### config.mk
export PLATFORM = ihp-sg13g2
export DESIGN_NAME = vga_pixfetch
export DESIGN_NICKNAME = d
export VERILOG_FILES = /design/src/rtl/vga_pixfetch.sv
export SDC_FILE = /design/constraint.sdc
export NUM_CORES = 1
export LEC_CHECK = 0
export BUFFER_PORTS_ARGS = -buffer_cell sg13g2_buf_4
export CAP_MARGIN = 20
export CORE_MARGIN = 25
export CORE_UTILIZATION = 47
export CTS_CLUSTER_SIZE = 8
export DETAILED_ROUTE_END_ITERATION = 16
export HOLD_SLACK_MARGIN = 0.06
export PLACE_DENSITY_LB_ADDON = 0.08
export SYNTH_ARGS = -nofsm -noshare
export SYNTH_HDL_FRONTEND = slang
export SYNTH_SLANG_ARGS = --single-unit
### constraint.sdc
create_clock -name i_clk -period 1.9 [get_ports i_clk]
set_clock_uncertainty 0.15 [all_clocks]
set_input_delay 0.38 -clock i_clk [delete_from_list [all_inputs] [get_ports i_clk]]
set_output_delay 0.38 -clock i_clk [all_outputs]
set_load 0.01 [all_outputs]
### src/rtl/vga_pixfetch.sv
// vga_pixfetch: fetches framebuffer words over a req/ack port into a small word FIFO
// and streams them out as RGB332 pixels aligned with the 1-cycle-delayed sync strobes.
module vga_pixfetch #(
    parameter int ADDR_W = 18,
    parameter int DEPTH  = 8
) (
    input  logic              i_clk,
    input  logic              i_reset,
    input  logic              i_visible,
    input  logic              i_hSync,
    input  logic              i_vSync,
    input  logic              i_inth,
    input  logic              i_intv,
    input  logic [ADDR_W-1:0] i_fbBase,
    input  logic [ADDR_W-1:0] i_fbWords,
    output logic              o_mem_req,
    output logic [ADDR_W-1:0] o_mem_addr,
    input  logic              i_mem_ack,
    input  logic [15:0]       i_mem_data,
    output logic              o_visible,
    output logic              o_hSync,
    output logic              o_vSync,
    output logic [7:0]        o_rgb,
    output logic              o_underflow
);
    localparam int PTR_W = $clog2(DEPTH);
    localparam int CNT_W = PTR_W + 1;

    typedef enum logic [1:0] {IDLE, REQ, DRAIN} fetch_state_t;

    fetch_state_t      state_q, state_d;
    logic              armed_q, armed_d;
    logic [ADDR_W-1:0] addr_q, addr_d;
    logic [ADDR_W-1:0] remaining_q, remaining_d;
    logic              mem_req_q, mem_req_d;
    logic [ADDR_W-1:0] mem_addr_q, mem_addr_d;
    logic [PTR_W-1:0]  wr_ptr_q, wr_ptr_d;
    logic [PTR_W-1:0]  rd_ptr_q, rd_ptr_d;
    logic [CNT_W-1:0]  count_q, count_d;
    logic              phase_q, phase_d;
    logic [7:0]        rgb_q, rgb_d;
    logic              underflow_q, underflow_d;
    logic              visible_q, hsync_q, vsync_q;
    logic [15:0]       fifo_q [DEPTH];

    logic              frame_start;
    logic              push;
    logic              pop;
    logic              fifo_empty;
    logic              fifo_full;
    logic [15:0]       head_word;

    assign frame_start = i_inth & i_intv;
    assign fifo_empty  = (count_q == '0);
    assign fifo_full   = (count_q == CNT_W'(DEPTH));
    assign head_word   = fifo_q[rd_ptr_q];

    // Fetch FSM: a request issued before a frame start is finished in DRAIN and its data dropped.
    always_comb begin
        state_d     = state_q;
        armed_d     = armed_q;
        addr_d      = addr_q;
        remaining_d = remaining_q;
        mem_req_d   = mem_req_q;
        mem_addr_d  = mem_addr_q;
        push        = 1'b0;
        case (state_q)
            IDLE: begin
                if (!frame_start && armed_q && (remaining_q != '0) && !fifo_full) begin
                    state_d    = REQ;
                    mem_req_d  = 1'b1;
                    mem_addr_d = addr_q;
                end
            end
            REQ: begin
                if (i_mem_ack) begin
                    state_d   = IDLE;
                    mem_req_d = 1'b0;
                    if (!frame_start) begin
                        push        = 1'b1;
                        addr_d      = addr_q + ADDR_W'(1);
                        remaining_d = remaining_q - ADDR_W'(1);
                        if (remaining_q == ADDR_W'(1)) begin
                            armed_d = 1'b0;
                        end
                    end
                end else if (frame_start) begin
                    state_d = DRAIN;
                end
            end
            DRAIN: begin
                if (i_mem_ack) begin
                    state_d   = IDLE;
                    mem_req_d = 1'b0;
                end
            end
            default: begin
                state_d   = IDLE;
                mem_req_d = 1'b0;
            end
        endcase
        if (frame_start) begin
            addr_d      = i_fbBase;
            remaining_d = i_fbWords;
            armed_d     = 1'b1;
        end
    end

    always_comb begin
        pop         = 1'b0;
        rgb_d       = 8'h00;
        phase_d     = phase_q;
        underflow_d = underflow_q;
        wr_ptr_d    = wr_ptr_q;
        rd_ptr_d    = rd_ptr_q;
        count_d     = count_q;
        if (i_visible) begin
            if (fifo_empty) begin
                underflow_d = 1'b1;
            end else begin
                rgb_d   = phase_q ? head_word[15:8] : head_word[7:0];
                phase_d = ~phase_q;
                pop     = phase_q;
            end
        end
        if (frame_start) begin
            wr_ptr_d    = '0;
            rd_ptr_d    = '0;
            count_d     = '0;
            phase_d     = 1'b0;
            underflow_d = 1'b0;
        end else begin
            if (push) begin
                wr_ptr_d = wr_ptr_q + PTR_W'(1);
            end
            if (pop) begin
                rd_ptr_d = rd_ptr_q + PTR_W'(1);
            end
            case ({push, pop})
                2'b10:   count_d = count_q + CNT_W'(1);
                2'b01:   count_d = count_q - CNT_W'(1);
                default: count_d = count_q;
            endcase
        end
    end

    always_ff @(posedge i_clk) begin
        if (i_reset) begin
            state_q     <= IDLE;
            armed_q     <= 1'b0;
            addr_q      <= '0;
            remaining_q <= '0;
            mem_req_q   <= 1'b0;
            mem_addr_q  <= '0;
            wr_ptr_q    <= '0;
            rd_ptr_q    <= '0;
            count_q     <= '0;
            phase_q     <= 1'b0;
            rgb_q       <= 8'h00;
            underflow_q <= 1'b0;
            visible_q   <= 1'b0;
            hsync_q     <= 1'b0;
            vsync_q     <= 1'b0;
        end else begin
            state_q     <= state_d;
            armed_q     <= armed_d;
            addr_q      <= addr_d;
            remaining_q <= remaining_d;
            mem_req_q   <= mem_req_d;
            mem_addr_q  <= mem_addr_d;
            wr_ptr_q    <= wr_ptr_d;
            rd_ptr_q    <= rd_ptr_d;
            count_q     <= count_d;
            phase_q     <= phase_d;
            rgb_q       <= rgb_d;
            underflow_q <= underflow_d;
            visible_q   <= i_visible;
            hsync_q     <= i_hSync;
            vsync_q     <= i_vSync;
        end
    end

    // Word storage needs no reset; the pointers and count define what is valid.
    always_ff @(posedge i_clk) begin
        if (push) begin
            fifo_q[wr_ptr_q] <= i_mem_data;
        end
    end

    assign o_mem_req   = mem_req_q;
    assign o_mem_addr  = mem_addr_q;
    assign o_visible   = visible_q;
    assign o_hSync     = hsync_q;
    assign o_vSync     = vsync_q;
    assign o_rgb       = rgb_q;
    assign o_underflow = underflow_q;
endmodule

==> impl_metrics.tcl, run 1 <==
set metrics [dict create \
    status "finished clean" \
    route.metal4.wl_um 157 \
    final_util_pct 58.2 \
    critPathKind "input pin to flip-flop" \
    cap_violations 0 \
    metal2_length_um 18100 \
    metal3_length_um 14100 \
    setup_viol 0 \
    drv_fanout 0 \
    place_congestion 0.527 \
    crit_path_max_fanout 8 \
    areaGrowthSynthToFinish_pct 22.2 \
    maxSlewViolCount 0 \
    rsz0062_at_grt "true" \
    worst-endpoint-required_ns 1.92 \
    layout_min_cycle_time_ns 1.82 \
    core_um2 39000 \
    die_w_um 249 \
    final_area_um2 22700 \
    numClockSinks 212 \
    p_leak_nw 1160 \
    path_clk_slew_ns 0.03 \
    worstMarginPinSlew_ns 0.340 \
    cts_root_buf "buf_8" \
    critPathLaunchType "input pin" \
    irDropWorstVdd_mv 4.63 \
    ys_seq_elements 212 \
    fin_setup_tns_ns 0 \
    yosysTopAreaCell "dfrbpq_1" \
    rows 52 \
    antenna_found_initial 0 \
    cts_max_level 2 \
    wl_um 32400 \
    worst_setup_path_end_kind "flip-flop" \
    port_buffers 90 \
    ios 91 \
    power_density_nw_per_um2 467 \
    wl_per_cell_um 27.8 \
    nets 1224 \
    overflow 0 \
    dieArea_um2 61900 \
    final_cell_mix "dfrbpq_1 (212), tiehi (212), mux2_1 (140)" \
    syn_avg_cell_area_um2 22.5 \
    drc 0 \
    yosys_warnings 1 \
    taps 0 \
    synth_top_area_share_pct 55.9 \
    ys_seq_area_share_pct 55.9 \
    worstHoldPathType "input pin to flip-flop" \
    diodes 0 \
    die_h_um 249 \
    ant_nets 0 \
    cts_buffer_depth 3 \
    synthDistinctLibCells 35 \
    final_cells 1164 \
    syn_inst 827 \
    ys_top_cells_by_area "dfrbpq_1 (56%), mux2_1 (14%), mux4_1 (6.6%), a21oi_1 (2.8%), buf_1 (1.8%)" \
    drtPass1Iterations 4 \
    start_util_pct 47.6 \
    via_count 6404 \
    place_hpwl_um 24700 \
    syn_area_um2 18600 \
    crit_arrival_ns 1.84 \
    cts_buffers 32 \
    cts_tree "done" \
    fmax_ghz 0.551 \
    dp.cells 1122 \
    hold_viol_final 0 \
    first_iter_violations 279 \
    grt_pass1_vias 7010 \
    grt_usage_pct 6.92 \
    hold-path-cell-count 2 \
    grt_pass1_wl_um 49700 \
    dpl_cell_area_um2 21200 \
    reg2reg_depth 8 \
    relSlewSlack_pct 86.4 \
    grt_max_degree 9 \
    drive_above_1_share_pct 14.3 \
    min_period_over_period_pct 95.6 \
    holdWs_ns 0.0910 \
    via_per_inst 5.50 \
    clk_latency_ns 0.30 \
]
==> layout make-up <==
class	instances	area, um2
timing repair buffer	176	2100
inverter	12	65.3
sequential	212	10400
clock buffer	33	1390
multi-input combinational	518	7200
tie	212	1540
fill	1990	16300
clock inverter	1	10.9
==> flip-flops by register name, indices dropped and copies added, names as in the netlist, named ones only <==
register	count
fifo_q	128
o_mem_addr	18
addr_q	18
armed_q	1
rd_ptr_q	3
o_rgb	8
o_vSync	1
count_q	4
state_q	2
o_mem_req	1
o_underflow	1
wr_ptr_q	3
remaining_q	18
o_visible	1
phase_q	1
o_hSync	1
==> cells in the mapped netlist <==
cell type	instances
tiehi	1
mux2_1	140
mux4_1	32
buf_4	11
and4_1	3
buf_8	10
a221oi_1	6
or2_1	3
buf_16	1
or4_1	5
nor2_2	2
buf_2	15
nand2_1	38
xnor2_1	19
nand2_2	1
nor2b_1	15
a21o_1	3
nor3_2	5
and2_1	8
o21ai_1	37
nand3_1	19
a21oi_1	58
nor2_1	42
and3_1	2
dfrbpq_1	212
inv_1	12
nand3b_1	3
or3_1	2
nor4_1	3
nand4_1	13
xor2_1	16
nor3_1	19
nor4_2	5
nand2b_1	19
buf_1	47
==> final timing paths <==
| kind | from | to | slack, ns |
|---|---|---|---|
| min | i_hSync | o_hSync | 0.09 |
| max reg2reg | state_q[1] | addr_q[12] | 0.36 |
| min reg2reg | o_underflow | o_underflow | 0.14 |
| max | i_mem_ack | addr_q[12] | 0.08 |
==> metal layers <==
layer | vias up | share of wire, % | GRT usage, %
Metal1 | 3588 | - | -
Metal2 | 2784 | 56 | 17.4
Metal3 | 32 | 44 | 10.9
Metal4 | 0 | 0.49 | 0
Metal5 | - | 0 | 0
==> stage by stage <==
stage / setup WS [ns] / total power, mW
finish: 0.0838 / 10.6
detailed placement: 0.0795 / 7.05
floorplan: 0.405 / 6.87
global route: 0.00340 / 10.9
global placement: 0.111 / 7.04
CTS: 0.00830 / 10.7
==> timing repair <==
action | in CTS | in global routing
hold buffers | 2 | 1
endpoints found under the hold margin | 2 | 1
setup buffers | 0 | 5
resized for setup | 0 | 14
endpoints found under the setup margin | 0 | 98
==> critical path: stages <==
cell and delay [ns]:
dlygate4sd3_1 0.36, buf_4 0.10, nand3b_1 0.15, buf_2 0.14
buf_2 0.13, nor3_2 0.12, buf_2 0.13, nand3_1 0.11
xor2_1 0.12, a21oi_1 0.08
==> kinds of logic (layout without fill, tap and decap cells) <==
logic type,Yosys count,count (layout),share of synthesized area [%]
other cells,1,212,0.0391
simple gates,207,207,10.4
compound gates,104,104,5.32
xor+xnor,35,35,2.74
buf+inv,96,222,5.30
mux,172,172,20.2
flops,212,212,55.9
==> power breakdown <==
group	total (mW)	switching [mW]	internal, mW
clock network	3.59	1.26	2.33
logic	0.634	0.274	0.359
registers	6.38	0.0812	6.30
total	10.6	1.62	8.98
(Power assumes the default switching activity.)
==> run 2, diff against run 1 <==
ABC_CLOCK_PERIOD_IN_PS = 1630   (was unset)
clock period = 1.63 ns   (was 1.9 ns; I/O delays follow)
==> impl_metrics.tcl, run 2 (synthesis results as in run 1) <==
set metrics [dict create \
    grt_pass1_vias 7173 \
    largest_reg_flops 128 \
    total_power_mw 12.4 \
    numClockSinks 212 \
    via_per_inst 5.55 \
    rows 52 \
    cts_resized 0 \
    p_leak_nw 1140 \
    drtPass1Iterations 4 \
    worstHoldPathType "input pin to flip-flop" \
    maxSlewViolCount 0 \
    route.metal4.wl_um 189 \
    critPathKind "flip-flop to flip-flop" \
    ios 91 \
    cts_max_level 2 \
    metal2_length_um 18200 \
    status "finished clean" \
    grt_usage_pct 7.08 \
    diodes 0 \
    drv_fanout 0 \
    crit_arrival_ns 1.52 \
    dieArea_um2 61900 \
    p_clk_share_pct 33.9 \
    metal3_length_um 14800 \
    wl_per_cell_um 27.8 \
    grt_pass1_wl_um 51200 \
    hold_viol_final 0 \
    holdWs_ns 0.0834 \
    place_hpwl_um 25200 \
    taps 0 \
    r2r_start "state_q[0]" \
    areaGrowthSynthToFinish_pct 24.6 \
    p_comb_share_pct 6.3 \
    die_w_um 249 \
    multi_input_area_um2 7190 \
    die_h_um 249 \
    overflow 0 \
    layout_min_cycle_time_ns 1.49 \
    rrSetupSlack_ns 0.14 \
    worst-endpoint-required_ns 1.66 \
    cts_tree "done" \
    wl_um 33200 \
    worstMarginPinSlew_ns 0.346 \
    start_util_pct 47.6 \
    port_buffers 90 \
    ant_nets 0 \
    relSlewSlack_pct 86.2 \
    cap_violations 0 \
    irDropWorstVdd_mv 13.6 \
    largest-register "fifo_q" \
    endpoint "addr_q[12]" \
    switching_power_mw 1.92 \
    cp-startpoint "state_q[0]" \
    cts_buffer_depth 3 \
    critPathLaunchType "flip-flop" \
    swShare_pct 15.5 \
    place_congestion 0.527 \
    cts_buffers 32 \
    cts_root_buf "buf_8" \
    final_cell_mix "dfrbpq_1 (212), tiehi (212), mux2_1 (140)" \
    core_um2 39000 \
    internal_power_mw 10.5 \
    reg2reg_depth 8 \
    antenna_found_initial 0 \
    path_clk_slew_ns 0.03 \
    rsz0062_at_grt "false" \
    setup_viol 0 \
    clk_latency_ns 0.31 \
    grt_max_degree 9 \
    worst_setup_path_end_kind "flip-flop" \
    crit_path_max_fanout 8 \
    fillerInstances 1951 \
    fmax_ghz 0.672 \
    first_iter_violations 289 \
    seq_area_um2 10400 \
    cts_setup_buffers 0 \
    seqPwrFrac_pct 59.8 \
    drc 0 \
    via_count 6631 \
    nets 1255 \
    drive_above_1_share_pct 14.6 \
    min_period_over_period_pct 91.3 \
    worstReg2RegEnd "addr_q[12]" \
    power_density_nw_per_um2 537 \
]
## run 2: cell count changes in the layout (fill, tap and decap cells not counted), sizes merged
cell,previous run,this run
buf,206,222
dlygate4sd3,3,18
## run 2: power groups by stage
stage / logic, mW / registers [mW] / clock network, mW
2_1_floorplan: 0.547 / 7.46 / 0
3_3_place_gp: 0.743 / 7.49 / 0
3_5_place_dp: 0.749 / 7.49 / 0
4_1_cts: 0.781 / 7.43 / 4.26
5_1_grt: 0.863 / 7.44 / 4.45
6_report: 0.779 / 7.43 / 4.21
## run 2: timing repair
item / 4_1_cts / 5_1_grt
hold endpoints to repair: 18 / 1
endpoints found under the setup margin: 0 / 0
hold buffers: 17 / 1
## run 2: critical path, stage by stage (launching register included)
cell and delay, ns:
dfrbpq_1 0.21, nand3b_1 0.16, buf_1 0.18, buf_4 0.14, nor3_2 0.10, buf_2 0.14, nand3_1 0.10, xor2_1 0.12
a21oi_1 0.08
## run 2: how the worst min path moves through the flow
stage / start / endpoint / cells past startpoint
after floorplan: addr_q[4] / o_mem_addr[4] / 2
after global placement: o_underflow / o_underflow / 2
after detailed placement: o_underflow / o_underflow / 2
after CTS: i_fbWords[15] / remaining_q[15] / 3
after global routing: i_fbWords[6] / remaining_q[6] / 3
final: i_fbBase[1] / addr_q[1] / 3
## run 2: routing by layer
metal	global-route usage [%]	share of wire (%)	vias to the layer above
Metal2	17.4	55	2943
Metal3	11.5	45	39
Metal5	0	0	-
Metal4	0	0.57	0
Metal1	-	-	3649
## run 2: cell type report
class,instances,area share (%)
Timing Repair Buffer,207,11.0
Clock inverter,1,0.0471
Inverter,12,0.282
Sequential cell,212,44.9
Tie cell,212,6.65
Multi-Input combinational cell,518,31.1
Clock buffer,33,6.00
## run 2: metrics by stage
| step | cells | setup WS [ns] | TNS, ns | util [%] | area (um2) |
|---|---|---|---|---|---|
| 2_1_floorplan | 1038 | 0.189 | 0 | - | 20100 |
| 5_1_grt | 1195 | 0.00553 | 0 | 59.4 | 23100 |
| 3_3_place_gp | 1143 | 0.0173 | 0 | 55.0 | 21400 |
| 6_report | 1195 | 0.143 | 0 | 59.4 | 23100 |
| 3_5_place_dp | 1143 | -0.0109 | -0.0485 | 55.0 | 21400 |
| 4_1_cts | 1194 | 0.138 | 0 | 59.3 | 23100 |
